## src/rtl/marker_pkg.sv

```systemverilog
// Shared definitions for the user-marker generator and its rate controller:
// rate encodings, rate validation and the rate-change sequencer state type.
package marker_pkg;

  localparam int unsigned RATE_W = 4;
  localparam int unsigned CNT_W  = 8;

  localparam logic [RATE_W-1:0] RATE_FULL    = 4'h1;
  localparam logic [RATE_W-1:0] RATE_HALF    = 4'h2;
  localparam logic [RATE_W-1:0] RATE_QUARTER = 4'h4;

  typedef enum logic [1:0] {
    ST_IDLE,
    ST_DRAIN,
    ST_HOLD,
    ST_SETTLE
  } rate_state_e;

  function automatic logic rate_valid(input logic [RATE_W-1:0] rate);
    return (rate == RATE_FULL) || (rate == RATE_HALF) || (rate == RATE_QUARTER);
  endfunction

endpackage

```

## src/rtl/marker_rate_ctrl.sv

```systemverilog
// Rate reconfiguration sequencer for the marker generator: drain the datapath,
// apply new rates under generator reset, settle, then re-enable and acknowledge.
module marker_rate_ctrl
  import marker_pkg::*;
#(
  parameter int unsigned DRAIN_CYCLES  = 8,
  parameter int unsigned SETTLE_CYCLES = 4
) (
  input  logic              clk,
  input  logic              rst_n,
  input  logic              cfg_req,
  input  logic [RATE_W-1:0] cfg_local_rate,
  input  logic [RATE_W-1:0] cfg_remote_rate,
  output logic              cfg_ack,
  output logic              cfg_err,
  output logic [RATE_W-1:0] local_rate,
  output logic [RATE_W-1:0] remote_rate,
  output logic              gen_rst_n,
  output logic              tx_enable,
  output logic              busy
);

  localparam logic [CNT_W-1:0] DRAIN_LAST  = CNT_W'(DRAIN_CYCLES - 1);
  localparam logic [CNT_W-1:0] HOLD_LAST   = CNT_W'(1);
  localparam logic [CNT_W-1:0] SETTLE_LAST = CNT_W'(SETTLE_CYCLES - 1);

  rate_state_e       r_state;
  logic [CNT_W-1:0]  r_cnt;
  logic [RATE_W-1:0] r_cap_local;
  logic [RATE_W-1:0] r_cap_remote;
  logic [RATE_W-1:0] r_local;
  logic [RATE_W-1:0] r_remote;
  logic              r_gen_rst_n;
  logic              r_tx_enable;
  logic              r_busy;
  logic              r_cfg_ack;
  logic              r_cfg_err;
  logic              r_post_reset;

  rate_state_e       w_nxt_state;
  logic [CNT_W-1:0]  w_nxt_cnt;
  logic [RATE_W-1:0] w_nxt_cap_local;
  logic [RATE_W-1:0] w_nxt_cap_remote;
  logic [RATE_W-1:0] w_nxt_local;
  logic [RATE_W-1:0] w_nxt_remote;
  logic              w_nxt_ack;
  logic              w_nxt_err;
  logic              w_nxt_post_reset;

  // Next-state, counter and rate/ack decisions.
  always_comb begin
    w_nxt_state      = r_state;
    w_nxt_cnt        = r_cnt;
    w_nxt_cap_local  = r_cap_local;
    w_nxt_cap_remote = r_cap_remote;
    w_nxt_local      = r_local;
    w_nxt_remote     = r_remote;
    w_nxt_ack        = 1'b0;
    w_nxt_err        = 1'b0;
    w_nxt_post_reset = r_post_reset;

    unique case (r_state)
      ST_IDLE: begin
        // A request still high during its own ack cycle is not re-accepted.
        if (cfg_req && !r_cfg_ack) begin
          if (!rate_valid(cfg_local_rate) || !rate_valid(cfg_remote_rate)) begin
            w_nxt_ack = 1'b1;
            w_nxt_err = 1'b1;
          end else if ((cfg_local_rate == r_local) && (cfg_remote_rate == r_remote)) begin
            w_nxt_ack = 1'b1;
          end else begin
            w_nxt_cap_local  = cfg_local_rate;
            w_nxt_cap_remote = cfg_remote_rate;
            w_nxt_state      = ST_DRAIN;
            w_nxt_cnt        = '0;
          end
        end
      end
      ST_DRAIN: begin
        if (r_cnt == DRAIN_LAST) begin
          w_nxt_state  = ST_HOLD;
          w_nxt_cnt    = '0;
          w_nxt_local  = r_cap_local;
          w_nxt_remote = r_cap_remote;
        end else begin
          w_nxt_cnt = r_cnt + CNT_W'(1);
        end
      end
      ST_HOLD: begin
        if (r_cnt == HOLD_LAST) begin
          w_nxt_state = ST_SETTLE;
          w_nxt_cnt   = '0;
        end else begin
          w_nxt_cnt = r_cnt + CNT_W'(1);
        end
      end
      ST_SETTLE: begin
        if (r_cnt == SETTLE_LAST) begin
          w_nxt_state      = ST_IDLE;
          w_nxt_cnt        = '0;
          w_nxt_ack        = !r_post_reset;
          w_nxt_post_reset = 1'b0;
        end else begin
          w_nxt_cnt = r_cnt + CNT_W'(1);
        end
      end
      default: begin
        w_nxt_state = ST_HOLD;
        w_nxt_cnt   = '0;
      end
    endcase
  end

  // State and registered outputs; outputs are decoded from the next state.
  always_ff @(posedge clk or negedge rst_n) begin
    if (!rst_n) begin
      r_state      <= ST_HOLD;
      r_cnt        <= '0;
      r_cap_local  <= RATE_FULL;
      r_cap_remote <= RATE_FULL;
      r_local      <= RATE_FULL;
      r_remote     <= RATE_FULL;
      r_gen_rst_n  <= 1'b0;
      r_tx_enable  <= 1'b0;
      r_busy       <= 1'b1;
      r_cfg_ack    <= 1'b0;
      r_cfg_err    <= 1'b0;
      r_post_reset <= 1'b1;
    end else begin
      r_state      <= w_nxt_state;
      r_cnt        <= w_nxt_cnt;
      r_cap_local  <= w_nxt_cap_local;
      r_cap_remote <= w_nxt_cap_remote;
      r_local      <= w_nxt_local;
      r_remote     <= w_nxt_remote;
      r_gen_rst_n  <= (w_nxt_state != ST_HOLD);
      r_tx_enable  <= (w_nxt_state == ST_IDLE);
      r_busy       <= (w_nxt_state != ST_IDLE);
      r_cfg_ack    <= w_nxt_ack;
      r_cfg_err    <= w_nxt_err;
      r_post_reset <= w_nxt_post_reset;
    end
  end

  assign cfg_ack     = r_cfg_ack;
  assign cfg_err     = r_cfg_err;
  assign local_rate  = r_local;
  assign remote_rate = r_remote;
  assign gen_rst_n   = r_gen_rst_n;
  assign tx_enable   = r_tx_enable;
  assign busy        = r_busy;

endmodule

```

## config.mk

```make
export PLATFORM = ihp-sg13g2
export DESIGN_NAME = marker_rate_ctrl
export DESIGN_NICKNAME = d
export VERILOG_FILES = /design/src/rtl/marker_pkg.sv /design/src/rtl/marker_rate_ctrl.sv
export SDC_FILE = /design/constraint.sdc
export NUM_CORES = 1
export LEC_CHECK = 0
export ABC_AREA = 1
export BUFFER_PORTS_ARGS = -buffer_cell sg13g2_buf_2
export CAP_MARGIN = 20
export CORE_ASPECT_RATIO = 0.75
export CORE_UTILIZATION = 55
export CTS_BUF_LIST = sg13g2_buf_2 sg13g2_buf_4 sg13g2_buf_8
export DETAILED_ROUTE_END_ITERATION = 12
export PLACE_DENSITY_LB_ADDON = 0.08
export SYNTH_ARGS = -nofsm -noshare
export SYNTH_HDL_FRONTEND = slang
export SYNTH_SLANG_ARGS = --single-unit
```

## constraint.sdc

```tcl
create_clock -name clk -period 1.67 [get_ports clk]
set_input_delay 0 -clock clk [delete_from_list [all_inputs] [get_ports clk]]
set_output_delay 0 -clock clk [all_outputs]
set_load 0.05 [all_outputs]
```

Word level (Yosys, flattened, before mapping)
Index checks and enable logic that the tools add are counted.
{ "classes": {"n_eq_ne": 18, "add_sub_neg": 1, "n_reduce_logical": 18, "bitwise_logic": 2, "muxes": 22} }
{ "ops": {"columns": ["cell", "count"], "rows": [
  ["two-way mux 8 bit", 6],
  ["one-hot mux 8 bit (4 select lines)", 1],
  ["two-way mux 2 bit", 6],
  ["adder 8 x 1 -> 8 bit, second input constant", 1],
  ["equality test 4 x 1 -> 1 bit, second input constant", 2],
  ["equality test 4 x 2 -> 1 bit, second input constant", 2],
  ["equality test 4 x 3 -> 1 bit, second input constant", 2],
  ["equality test 4 bit", 2],
  ["equality test 8 x 1 -> 1 bit, second input constant", 1],
  ["equality test 8 x 2 -> 1 bit, second input constant", 1],
  ["equality test 8 x 3 -> 1 bit, second input constant", 1],
  ["inequality test 2 bit, second input constant", 4],
  ["one-hot mux 2 bit (4 select lines)", 1],
  ["two-way mux 1 bit", 7],
  ["logical OR 1 bit", 5],
  ["equality test 2 bit, second input constant", 2],
  ["zero test 1 bit", 4],
  ["zero test 2 bit", 2],
  ["AND reduction 2 bit", 2],
  ["AND reduction 4 bit", 1],
  ["AND reduction 3 bit", 1],
  ["equality test 2 x 1 -> 1 bit, second input constant", 1],
  ["logical AND 1 bit", 2],
  ["inverter 1 bit", 2],
  ["other kinds (2)", 2]
]} }
{ "word_totals": {"elab_cells": 73, "output_inout_bits": 13, "input_bits": 11, "ff_bits": 32} }

Logic depth before layout (Yosys ltp)
Gate-level depths: netlist (run 1).
{ "logic_depth": {"depth_word": 9, "depth_mapped": 10, "mapped_depth_nobuf": 8} }

Worst setup path after synthesis (run 1)
No wires, ideal clock.
{ "synth_timing": {"kind": "register to register", "start": "register r_remote[2], in the netlist remote_rate[2]", "end": "register r_cap_local[0]", "arrival_ns": 0.968, "period_less_slack_ns": 1.094, "path_stages_with_launch": 10, "n_path_buf": 2, "setup_ns": 0.126, "slack_ns": 0.576, "cell_sequence": "dfrbpq_1 -> xnor2_1 -> nand2_1 -> nor2_1 -> nand2_1 -> nand3_1 -> buf_4 -> buf_8 -> nand2_1 -> o21ai_1"} }
{ "synth_between": {"elab_chain_len": 4} }
{ "synth_rtl": {"columns": ["element", "line", "rtl"], "rows": [
  ["start: declaration", "marker_rate_ctrl.sv:32", "logic [RATE_W-1:0] r_remote;"],
  ["start signal: assignment", "marker_rate_ctrl.sv:135", "r_remote <= w_nxt_remote;"],
  ["equality test 4 bit", "marker_rate_ctrl.sv:69", "end else if ((cfg_local_rate == r_local) && (cfg_remote_rate == r_remote)) begin"],
  ["logical AND 1 bit", "marker_rate_ctrl.sv:69", null],
  ["inverter 1 bit (no source line)", null, null],
  ["AND reduction 4 bit (no source line)", null, null],
  ["end signal: assignment", "marker_rate_ctrl.sv:132", "r_cap_local <= w_nxt_cap_local;"],
  ["end: declaration", "marker_rate_ctrl.sv:29", "logic [RATE_W-1:0] r_cap_local;"]
]} }
Every way passes these cells.
A chain may end at the register's enable or synchronous reset.

Worst setup path in the final report (run 1)
{ "layout_timing": {"start": "input cfg_remote_rate[0]", "end": "register r_cap_remote[0]"} }
{ "layout_between": {"elab_chain_len": 7, "elab_cells_between_ends": 12, "classes_between": "4 x eq/ne; 2 x bitwise; 6 x reduce/logical"} }
{ "layout_rtl": {"columns": ["element", "line", "rtl"], "rows": [
  ["start: declaration", "marker_rate_ctrl.sv:13", "input logic [RATE_W-1:0] cfg_remote_rate,"],
  ["equality test 4 x 1 -> 1 bit or equality test 4 x 2 -> 1 bit (tied branches)", "marker_pkg.sv:20", "return (rate == RATE_FULL) || (rate == RATE_HALF) || (rate == RATE_QUARTER);"],
  ["logical OR 1 bit (2 in a row)", "marker_pkg.sv:20", null],
  ["zero test 1 bit", "marker_rate_ctrl.sv:66", "if (!rate_valid(cfg_local_rate) || !rate_valid(cfg_remote_rate)) begin"],
  ["logical OR 1 bit", "marker_rate_ctrl.sv:66", null],
  ["inverter 1 bit (no source line)", null, null],
  ["AND reduction 4 bit (no source line)", null, null],
  ["end signal: assignment", "marker_rate_ctrl.sv:133", "r_cap_remote <= w_nxt_cap_remote;"],
  ["end: declaration", "marker_rate_ctrl.sv:30", "logic [RATE_W-1:0] r_cap_remote;"]
]} }
Several ways; a longest one is shown, not always the timed one.

==> metrics.log, run 1 <==
[metrics] switching power share of the total: 14.0%
[metrics] Synthesized Nets: 199
[metrics] combinational power share: 3.4%
[metrics] Syn Inst Count: 188
[metrics] Placement Cell Area: 3150 um2
[metrics] most numerous cell in the Yosys netlist: sg13g2_nand2_1
[metrics] status: finished, final reports clean
[metrics] internal power component: 1.23 mW
[metrics] fraction of power consumed by sequential logic: 70.6%
[metrics] Leakage Power: 123 nW
[metrics] max-cap viol count: 0
[metrics] CTS buffer count: 9
[metrics] Remaining DRCs: 0
[metrics] fraction of layout instances using a drive strength above 1: 19.7%
[metrics] Cell variety after synth: 26
[metrics] routed length on Metal2: 2.62 mm
[metrics] xor and xnor area share after synthesis: 4.42%
[metrics] startpoint-to-endpoint class of the critical path: input pin to register
[metrics] first-pass GRT wire length: 8.19 mm
[metrics] TritonCTS Sinks: 32
[metrics] Ant. Diodes: 0
[metrics] post-route standard cell area excluding fillers: 3360 um2
[metrics] via count normalized by instance count: 5.61
[metrics] worst slack after detailed placement: 0.399 ns
[metrics] PwrDens: 424 nW/um2
[metrics] count of cells resized by post-cts repair: 0
[metrics] net switching power: 200 uW
[metrics] vias in the first global route: 1,416
[metrics] Setup Skew: 0.00538 ns
[metrics] pin count of the biggest net entering global routing: 9
[metrics] cell breakdown of the critical path: dlygate4sd3_1 > buf_2 > nand2_1 > nor2b_1 > nand2_1 > nor2_2 > nand3_1 > buf_1 > o21ai_1
[metrics] crit share post-route: 79.3%
[metrics] initial standard-cell utilization of the core: 58.1%
[metrics] minimum clock period: 1.32 ns
[metrics] smallest setup slack after layout: 0.346 ns
[metrics] sequential element share of the synthesized area: 53.1%
[metrics] input/output buffers: 23
[metrics] crit start category: input pin
[metrics] average size of a mapped cell: 15.7 um2
[metrics] flip-flop cell with the highest count after synthesis: sg13g2_dfrbpq_1
[metrics] Metal3 wire length: 2.32 mm
[metrics] Setup Fix Bufs, Post-CTS: 0
[metrics] area of the mapped netlist: 2950 um2
[metrics] clock latency at the later pin of the worst-skew pair: 0.22 ns
[metrics] final std cells w/o fill: 229
[metrics] vias after detailed routing: 1,284
[metrics] fin nets: 242
[metrics] simple-gate share of the synthesized area: 28.7%
[metrics] WP data required: 1.76 ns
[metrics] hold buffer count at CTS: 5
[metrics] antenna viol nets, final: 0
[metrics] endpoint type of the worst setup path: register
[metrics] fraction of post-synthesis cell area in the top cell type by area: 53.1%
[metrics] dominant combinational cell family by area after synthesis: simple AND/OR/NAND/NOR gates
[metrics] die extent in y: 98.5 um
[metrics] global-route layer with the greatest usage: Metal2
[metrics] worst min-delay path category: input pin to register
[metrics] clock root buffer master: sg13g2_buf_4
[metrics] standard-cell rows: 16
[metrics] cell types with the largest area share after synthesis: sg13g2_dfrbpq_1 53%, sg13g2_nand2_1 9.6%, sg13g2_nand3_1 4.9%
[metrics] CTS clock-pin slew for the worst setup and hold paths: 0.04 ns
[metrics] post-detailed-route wirelength per cell: 21.8 um
[metrics] global-route congestion overflow total: 0
[metrics] number of antenna violations at the first check in global routing: 0
[metrics] Slew Viols, Final: 0
[metrics] share of the synthesized area in compound gates (AO/OA/AOI/OAI): 5.53%
[metrics] Final setup violation count: 0
[metrics] horizontal extent of the die: 120 um
[metrics] delay of the slowest cell on the worst path: 0.36 ns
[metrics] IR Drop Worst-Case VDD: 4.52 mV
[metrics] dominant cell type by area after synthesis: sg13g2_dfrbpq_1
[metrics] peak clock frequency supported by timing: 755 MHz
[metrics] Top Ports: 24
[metrics] number of DRC markers in iteration 0: 50
[metrics] total Metal4 wirelength after detailed routing: 46 um
[metrics] warnings from Yosys: 1
[metrics] Post-synth top cells: 39 x sg13g2_nand2_1, 32 x sg13g2_dfrbpq_1, 22 x sg13g2_inv_1
[metrics] Hold Violations, Final: 0
[metrics] Metal4 global-route usage: 0%
[metrics] CP most frequent cell: sg13g2_nand2_1
[metrics] weighted congestion at the end of routability-driven global placement: 0.468
[metrics] number of max-fanout violations in the final report: 0
[metrics] slew margin rel.: 87.2%
[metrics] clock network fraction of design power: 25.9%
[metrics] signed area change from the synthesized netlist to the final layout: 13.9%
[metrics] number of iterations in the first detailed-routing pass: 4
[metrics] Metal3 demand-to-capacity share in global routing: 10.6%
[metrics] Metal2 global-route usage: 16.2%
[metrics] buffer levels on the longest clock path: 2
[metrics] top fanout value on the critical path: 8
[metrics] fraction of synthesized area in multiplexers: 1.84%
[metrics] Well-Tap Cells: 0
[metrics] core area: 5080 um2
[metrics] FF-to-FF setup slack: 0.38 ns
[metrics] #FFs+latches synth: 32
[metrics] arrival time at the worst endpoint: 1.41 ns
[metrics] detailed placer's ending HPWL: 3.85 mm
[metrics] slowest library cell on the worst path: sg13g2_dlygate4sd3_1
[metrics] total instance count after detailed placement: 215
[metrics] DIE AREA: 11,800 um2
[metrics] TritonCTS clock tree: done
[metrics] transition time at the pin with the least slew margin: 0.321 ns
[metrics] number of H-tree levels: 3
[metrics] total global routing track utilization: 6.52%
[metrics] final total negative setup slack: 0 ns
[metrics] unrepaired setup endpoints after global routing: no
[metrics] Post-Route WL: 4.98 mm
## worst paths after layout
check / to / depth (start not counted) / start
max in group asynchronous: cfg_ack$_DFF_PN0_ / 3 / rst_n
min in group asynchronous: r_cnt[5]$_DFFE_PN0P_ / 1 / rst_n
setup reg to reg: r_cap_remote[0]$_DFFE_PN1P_ / 7 / r_state[1]$_DFF_PN1_
hold reg to reg: r_cap_remote[3]$_DFFE_PN0P_ / 2 / r_cap_remote[3]$_DFFE_PN0P_
hold / removal: r_cap_local[2]$_DFFE_PN0P_ / 3 / cfg_local_rate[2]
setup / recovery: r_cap_remote[0]$_DFFE_PN1P_ / 9 / cfg_remote_rate[0]
## sequential cells by signal, summed over array words and instances, names as in the netlist
register,cells
r_cnt,8
local_rate,4
r_cap_local,4
r_cap_remote,4
remote_rate,4
r_state,2
busy,1
cfg_ack,1
cfg_err,1
gen_rst_n,1
r_post_reset,1
tx_enable,1
## through the flow
step                total power [mW]  util, %  hold WS (ns)
detailed placement              1.06     62.0         0.185
global placement                1.06     62.0         0.183
global route                    1.47     66.2        0.0126
floorplan                       1.03        -        0.0812
CTS                             1.44     66.2       0.00321
finish                          1.43     66.2        0.0114
## final cells by class
type                            instances  area (um2)
Sequential cell                        32        1570
Multi-Input combinational cell        130        1200
Fill cell                             262        1720
Clock buffer                            9         131
Timing Repair Buffer                   36         348
Inverter                               22         120
## critical path, delay by kind of cell
family	cells	cell delay, ns
AOI/OAI and AO/OA	1	0.11
and+or+nand+nor	5	0.65
buffers and inverters	3	0.66
## layout by cell type (no fill, tap or decap), types with 2 or more instances in the layout
| cell | n |
|---|---|
| sg13g2_o21ai_1 | 10 |
| sg13g2_dfrbpq_1 | 32 |
| sg13g2_nor3_1 | 3 |
| sg13g2_dlygate4sd3_1 | 5 |
| sg13g2_nand2b_1 | 4 |
| sg13g2_mux2_1 | 3 |
| sg13g2_a21oi_1 | 5 |
| sg13g2_xnor2_1 | 7 |
| sg13g2_inv_1 | 22 |
| sg13g2_nand3_1 | 16 |
| sg13g2_buf_4 | 9 |
| sg13g2_xor2_1 | 2 |
| sg13g2_buf_2 | 23 |
| sg13g2_nor3_2 | 2 |
| sg13g2_buf_1 | 8 |
| sg13g2_nor2b_1 | 4 |
| sg13g2_nand2_1 | 39 |
| sg13g2_nand2_2 | 4 |
| sg13g2_nor2_2 | 4 |
| sg13g2_nor2_1 | 20 |
## layer usage
layer	share of wire [%]	vias up
Metal5	0	-
Metal4	0.92	0
Metal3	46	9
Metal2	53	575
Metal1	-	700
## cells by family after synthesis
| family | count (synthesis) |
|---|---|
| xor+xnor | 9 |
| buf+inv | 26 |
| compound gates | 17 |
| flops | 32 |
| mux | 3 |
| simple gates | 101 |
## power groups by stage
stage | clock network (mW) | logic [mW] | registers [mW]
4_1_cts | 0.379 | 0.0490 | 1.01
3_3_place_gp | 0 | 0.0406 | 1.02
2_1_floorplan | 0 | 0.0149 | 1.02
3_5_place_dp | 0 | 0.0418 | 1.02
5_1_grt | 0.411 | 0.0542 | 1.01
6_report | 0.370 | 0.0487 | 1.01
Note: power is estimated with default switching activity, not from simulation.
==> inputs of run 2 (changes only) <==
--- a/config.mk
+++ b/config.mk
@@ -9,7 +9,7 @@
 export BUFFER_PORTS_ARGS = -buffer_cell sg13g2_buf_2
 export CAP_MARGIN = 20
 export CORE_ASPECT_RATIO = 0.75
-export CORE_UTILIZATION = 55
+export CORE_UTILIZATION = 53
 export CTS_BUF_LIST = sg13g2_buf_2 sg13g2_buf_4 sg13g2_buf_8
 export DETAILED_ROUTE_END_ITERATION = 12
 export PLACE_DENSITY_LB_ADDON = 0.08
==> constraint.sdc (replaced) <==
create_clock -name clk -period 1.1 [get_ports clk]
set_input_delay 0 -clock clk [delete_from_list [all_inputs] [get_ports clk]]
set_output_delay 0 -clock clk [all_outputs]
set_load 0.05 [all_outputs]
==> metrics.log, run 2 (synthesis results as in run 1) <==
[metrics] status: finished, final reports clean
[metrics] number of max-fanout violations in the final report: 0
[metrics] WP data required: 1.20 ns
[metrics] Metal3 wire length: 2.45 mm
[metrics] TritonCTS clock tree: done
[metrics] clock root buffer master: sg13g2_buf_4
[metrics] Placement Cell Area: 3230 um2
[metrics] die extent in y: 99.7 um
[metrics] cell breakdown of the critical path: dlygate4sd3_1 > buf_2 > inv_2 > nor2_1 > nor2b_2 > nand2_2 > nor2_2 > nand3_1 > buf_2 > buf_4 > o21ai_1 > nor2b_1
[metrics] peak clock frequency supported by timing: 930 MHz
[metrics] antenna viol nets, final: 0
[metrics] CP most frequent cell: sg13g2_buf_2
[metrics] worst min-delay path category: input pin to async pin
[metrics] Slew Viols, Final: 0
[metrics] buffer levels on the longest clock path: 2
[metrics] worst setup path endpoint: r_cnt[7]$_DFFE_PN0P_
[metrics] detailed placer's ending HPWL: 3.92 mm
[metrics] Setup Skew: 0.00599 ns
[metrics] top fanout value on the critical path: 4
[metrics] crit share post-route: 97.8%
[metrics] PwrDens: 604 nW/um2
[metrics] CTS clock-pin slew for the worst setup and hold paths: 0.04 ns
[metrics] weighted congestion at the end of routability-driven global placement: 0.487
[metrics] slew margin rel.: 91.9%
[metrics] Hold Violations, Final: 0
[metrics] transition time at the pin with the least slew margin: 0.203 ns
[metrics] clock latency at the later pin of the worst-skew pair: 0.22 ns
[metrics] Leakage Power: 119 nW
[metrics] critical register-to-register path startpoint: r_state[1]$_DFF_PN1_
[metrics] horizontal extent of the die: 121 um
[metrics] routed length on Metal2: 2.55 mm
[metrics] signed area change from the synthesized netlist to the final layout: 21.7%
[metrics] pin count of the biggest net entering global routing: 9
[metrics] endpoint type of the worst setup path: register
[metrics] final total negative setup slack: 0 ns
[metrics] Post-Route WL: 5.17 mm
[metrics] standard-cell rows: 16
[metrics] IR Drop Worst-Case VDD: 4.43 mV
[metrics] Final setup violation count: 0
[metrics] FF-to-FF setup slack: 0.05 ns
[metrics] depth of the worst register-to-register path: 9
[metrics] fin nets: 261
[metrics] via count normalized by instance count: 5.48
[metrics] core area: 5200 um2
[metrics] Well-Tap Cells: 0
[metrics] delay of the slowest cell on the worst path: 0.36 ns
[metrics] Top Ports: 24
[metrics] number of antenna violations at the first check in global routing: 0
[metrics] TritonCTS Sinks: 32
[metrics] post-route standard cell area excluding fillers: 3590 um2
[metrics] max FFs per register: 8
[metrics] post-detailed-route wirelength per cell: 20.8 um
[metrics] vias in the first global route: 1,417
[metrics] fraction of layout instances using a drive strength above 1: 27.4%
[metrics] global-route congestion overflow total: 0
[metrics] Remaining DRCs: 0
[metrics] number of H-tree levels: 3
[metrics] crit start category: input pin
[metrics] CTS buffer count: 9
[metrics] leading cell type in the layout, fill and taps excluded: sg13g2_nand2_1
[metrics] register name with the most flops: r_cnt
[metrics] first-pass GRT wire length: 8.30 mm
[metrics] FF-to-FF End: r_cnt[7]$_DFFE_PN0P_
[metrics] Ant. Diodes: 0
[metrics] commonest cells after routing, fill and taps aside: 35 x sg13g2_nand2_1, 26 x sg13g2_buf_2, 23 x sg13g2_dfrbpq_1
[metrics] input/output buffers: 23
[metrics] vias after detailed routing: 1,358
[metrics] total global routing track utilization: 6.51%
[metrics] max-cap viol count: 0
[metrics] total Metal4 wirelength after detailed routing: 165 um
[metrics] initial standard-cell utilization of the core: 56.8%
[metrics] number of iterations in the first detailed-routing pass: 4
[metrics] minimum clock period: 1.08 ns
[metrics] DIE AREA: 12,100 um2
[metrics] arrival time at the worst endpoint: 1.18 ns
[metrics] number of DRC markers in iteration 0: 75
[metrics] startpoint-to-endpoint class of the critical path: input pin to register
[metrics] slowest library cell on the worst path: sg13g2_dlygate4sd3_1
[metrics] startpoint of the worst setup timing path: cfg_local_rate[2]
-- run 2: worst min-delay path by stage --
stage,end,depth (start not counted)
after floorplan,r_cap_local[0]$_DFFE_PN1P_,1
after global placement,r_cap_local[0]$_DFFE_PN1P_,2
after detailed placement,r_cap_local[0]$_DFFE_PN1P_,2
after CTS,r_cap_remote[2]$_DFFE_PN0P_,3
after global routing,r_cap_local[1]$_DFFE_PN0P_,3
final,r_cnt[6]$_DFFE_PN0P_,1
-- run 2: area by class of cell --
| type | count | area, um2 |
|---|---|---|
| clock buffers | 9 | 131 |
| fillers | 263 | 1600 |
| inverters | 22 | 122 |
| multi-input cells | 130 | 1220 |
| flip-flops and latches | 32 | 1580 |
| repair buffers | 55 | 539 |
-- run 2: report_power, final --
part,internal (mW),switching [mW]
Combinational,0.0360,0.0425
Sequential,1.53,0
Clock,0.298,0.262
-- run 2: repair_timing --
action                                 in CTS  in global routing
hold buffers                                4                  1
pin swaps                                   0                  8
endpoints found under the hold margin       4                  1
setup endpoints to repair                   5                 24
setup buffers                               0                 12
gates resized for setup                     1                 20
-- run 2: worst max-delay path, delay by kind of cell --
kind                   cells  cell delay [ns]
and+or+nand+nor            6             0.43
AOI/OAI and AO/OA          1             0.04
buffers and inverters      5             0.71
-- run 2: metrics by stage --
stage / hold WS [ns] / total power, mW / setup slack, ns / utilization [%] / std cells
finish: 0.0270 / 2.17 / 0.0244 / 69.2 / 248
global route: 0.00572 / 2.24 / -0.0289 / 69.2 / 248
CTS: 0.00282 / 2.18 / 0.0117 / 65.9 / 236
detailed placement: 0.184 / 1.61 / -0.00920 / 62.1 / 223
global placement: 0.177 / 1.61 / 0.0617 / 62.1 / 223
floorplan: 0.0812 / 1.57 / 0.00592 / - / 188
-- run 2: routing by layer --
| metal | vias to the layer above | track usage, % | share of wire (%) |
|---|---|---|---|
| Metal4 | 0 | 0.160 | 3.2 |
| Metal2 | 594 | 15.7 | 49 |
| Metal3 | 26 | 10.8 | 47 |
| Metal1 | 738 | - | - |
| Metal5 | - | 0 | 0 |
==> inputs of run 3 (changes only) <==
--- a/config.mk
+++ b/config.mk
@@ -9,10 +9,11 @@
 export BUFFER_PORTS_ARGS = -buffer_cell sg13g2_buf_2
 export CAP_MARGIN = 20
 export CORE_ASPECT_RATIO = 0.75
-export CORE_UTILIZATION = 53
+export CORE_UTILIZATION = 55
 export CTS_BUF_LIST = sg13g2_buf_2 sg13g2_buf_4 sg13g2_buf_8
 export DETAILED_ROUTE_END_ITERATION = 12
 export PLACE_DENSITY_LB_ADDON = 0.08
+export RECOVER_POWER = 100
 export SYNTH_ARGS = -nofsm -noshare
 export SYNTH_HDL_FRONTEND = slang
 export SYNTH_SLANG_ARGS = --single-unit
==> constraint.sdc (replaced) <==
create_clock -name clk -period 1 [get_ports clk]
set_input_delay 0.25 -clock clk [delete_from_list [all_inputs] [get_ports clk]]
set_output_delay 0.25 -clock clk [all_outputs]
set_load 0.05 [all_outputs]
==> metrics.log, run 3 (synthesis results as in run 1) <==
[metrics] max FFs per register: 8
[metrics] status: complete, but fails checks
[metrics] IR Drop Worst-Case VDD: 4.90 mV
[metrics] input/output buffers: 23
[metrics] endpoint type of the worst setup path: register
[metrics] Post-Route WL: 5.29 mm
[metrics] Remaining DRCs: 0
[metrics] violations in the final reports: setup timing
[metrics] total power after layout: 2.53 mW
[metrics] total instance count after detailed placement: 238
[metrics] standard-cell rows: 16
[metrics] pin count of the biggest net entering global routing: 9
[metrics] dominant delay contributor by cell family on the critical path: simple AND/OR/NAND/NOR gates
[metrics] CP most frequent cell: sg13g2_buf_2
[metrics] peak clock frequency supported by timing: 970 MHz
[metrics] Metal3 wire length: 2.38 mm
[metrics] Bufs and invs on worst path: 3
[metrics] clock latency at the later pin of the worst-skew pair: 0.23 ns
[metrics] detailed placer's ending HPWL: 4.02 mm
[metrics] clock root buffer master: sg13g2_buf_4
[metrics] Slew Viols, Final: 0
[metrics] unrepaired setup endpoints after global routing: yes
[metrics] Top Ports: 24
[metrics] slowest library cell on the worst path: sg13g2_nand3_1
[metrics] post-route core utilization: 72.5%
[metrics] register name with the most flops: r_cnt
[metrics] commonest cells after routing, fill and taps aside: 42 x sg13g2_buf_1, 31 x sg13g2_nand2_1, 22 x sg13g2_buf_2
[metrics] leading cell type in the layout, fill and taps excluded: sg13g2_buf_1
[metrics] CTS clock-pin slew for the worst setup and hold paths: 0.04 ns
[metrics] post-detailed-route wirelength per cell: 20.2 um
[metrics] number of antenna violations at the first check in global routing: 0
[metrics] Leakage Power: 106 nW
[metrics] PwrDens: 686 nW/um2
[metrics] TritonCTS clock tree: done
[metrics] transition time at the pin with the least slew margin: 0.220 ns
[metrics] total global routing track utilization: 6.77%
[metrics] slew margin rel.: 91.2%
[metrics] vias in the first global route: 1,467
[metrics] Placement Cell Area: 3360 um2
[metrics] area of combinational cells with multiple inputs: 1260 um2
[metrics] antenna viol nets, final: 0
[metrics] number of iterations in the first detailed-routing pass: 4
[metrics] crit share post-route: 103%
[metrics] number of max-fanout violations in the final report: 0
[metrics] die extent in y: 98.5 um
[metrics] hold buffer count at CTS: 0
[metrics] number of H-tree levels: 3
[metrics] fraction of layout instances using a drive strength above 1: 30.7%
[metrics] global-route congestion overflow total: 0
[metrics] signed area change from the synthesized netlist to the final layout: 24.8%
[metrics] DIE AREA: 11,800 um2
[metrics] top fanout value on the critical path: 5
[metrics] startpoint-to-endpoint class of the critical path: input pin to register
[metrics] via count normalized by instance count: 5.46
[metrics] routed length on Metal2: 2.80 mm
[metrics] max-cap viol count: 0
[metrics] crit start category: input pin
[metrics] number of DRC markers in iteration 0: 124
[metrics] worst min-delay path category: input pin to register
[metrics] arrival time at the worst endpoint: 1.13 ns
[metrics] post-route standard cell area excluding fillers: 3690 um2
[metrics] weighted congestion at the end of routability-driven global placement: 0.466
[metrics] Well-Tap Cells: 0
[metrics] core area: 5080 um2
[metrics] fin nets: 268
[metrics] Final setup violation count: 2
[metrics] CTS buffer count: 9
[metrics] vias after detailed routing: 1,426
[metrics] Sequential cell area: 1590 um2
[metrics] horizontal extent of the die: 120 um
[metrics] buffer levels on the longest clock path: 2
[metrics] cell breakdown of the critical path: buf_2 > nor2_1 > nor2b_2 > nand2_2 > nor2_2 > nand3_1 > buf_2 > buf_1 > o21ai_1
[metrics] Setup Skew: 0.00673 ns
[metrics] WP data required: 1.10 ns
[metrics] Ant. Diodes: 0
[metrics] initial standard-cell utilization of the core: 58.1%
[metrics] delay of the slowest cell on the worst path: 0.17 ns
[metrics] Hold Violations, Final: 0
[metrics] smallest setup slack after layout: -0.0311 ns
[metrics] minimum clock period: 1.03 ns
[metrics] fill count: 252
[metrics] first-pass GRT wire length: 8.52 mm
[metrics] final std cells w/o fill: 261
[metrics] TritonCTS Sinks: 32
[metrics] total Metal4 wirelength after detailed routing: 99 um
[run 3: worst paths after layout]
path                                            start                    endpoint  slack (ns)  depth (start not counted)
hold reg to reg            r_cap_local[3]$_DFFE_PN0P_  r_cap_local[3]$_DFFE_PN0P_        0.27                          2
hold / removal                      cfg_local_rate[2]  r_cap_local[2]$_DFFE_PN0P_        0.25                          3
min in group asynchronous                       rst_n        r_cnt[0]$_DFFE_PN0P_        0.34                          1
setup / recovery                   cfg_remote_rate[3]  r_cap_local[0]$_DFFE_PN1P_       -0.03                          9
max in group asynchronous                       rst_n  r_cap_local[3]$_DFFE_PN0P_        0.37                          2
setup reg to reg            local_rate[1]$_DFFE_PN0P_  r_cap_local[0]$_DFFE_PN1P_       -0.02                          8
[run 3: per-stage QoR]
step | TNS (ns) | setup WS, ns | hold WS [ns]
after global routing | -0.734 | -0.0795 | 0.245
after detailed placement | -3.01 | -0.172 | 0.268
after global placement | -1.91 | -0.118 | 0.265
after floorplan | 0 | 0.00192 | 0.253
final | -0.0333 | -0.0311 | 0.252
after CTS | -0.0165 | -0.0113 | 0.252
[run 3: where the power goes]
part	internal, mW	switching, mW
Sequential	1.68	0
Combinational	0.0331	0.0479
Clock	0.443	0.321
Total	2.16	0.369
[run 3: what timing repair did]
action	CTS	global route
pin swaps	3	17
resized for setup	2	31
endpoints found under the setup margin	2	28
setup buffers	2	6
[run 3: metal layers]
metal   GRT usage [%]  part of all wire (%)  vias up
Metal3           11.2                    45       26
Metal2           16.5                    53      638
Metal4              0                   1.9        0
Metal5              0                     0        -
Metal1              -                     -      762
[run 3: final cells by class]
type / count / share of cell area [%]
Sequential cell: 32 / 43.2
Timing Repair Buffer: 62 / 14.3
Inverter: 22 / 3.35
Clock buffer: 15 / 5.02
Multi-Input combinational cell: 130 / 34.2
[run 3: worst reg2reg max path, stage by stage, from the launching register on]
cell,delay (ns)
sg13g2_dfrbpq_2,0.19
sg13g2_xnor2_1,0.11
sg13g2_nand2_2,0.05
sg13g2_nor2_2,0.04
sg13g2_nand2_2,0.04
sg13g2_nand3_1,0.16
sg13g2_buf_2,0.15
sg13g2_buf_1,0.08
sg13g2_o21ai_1,0.07
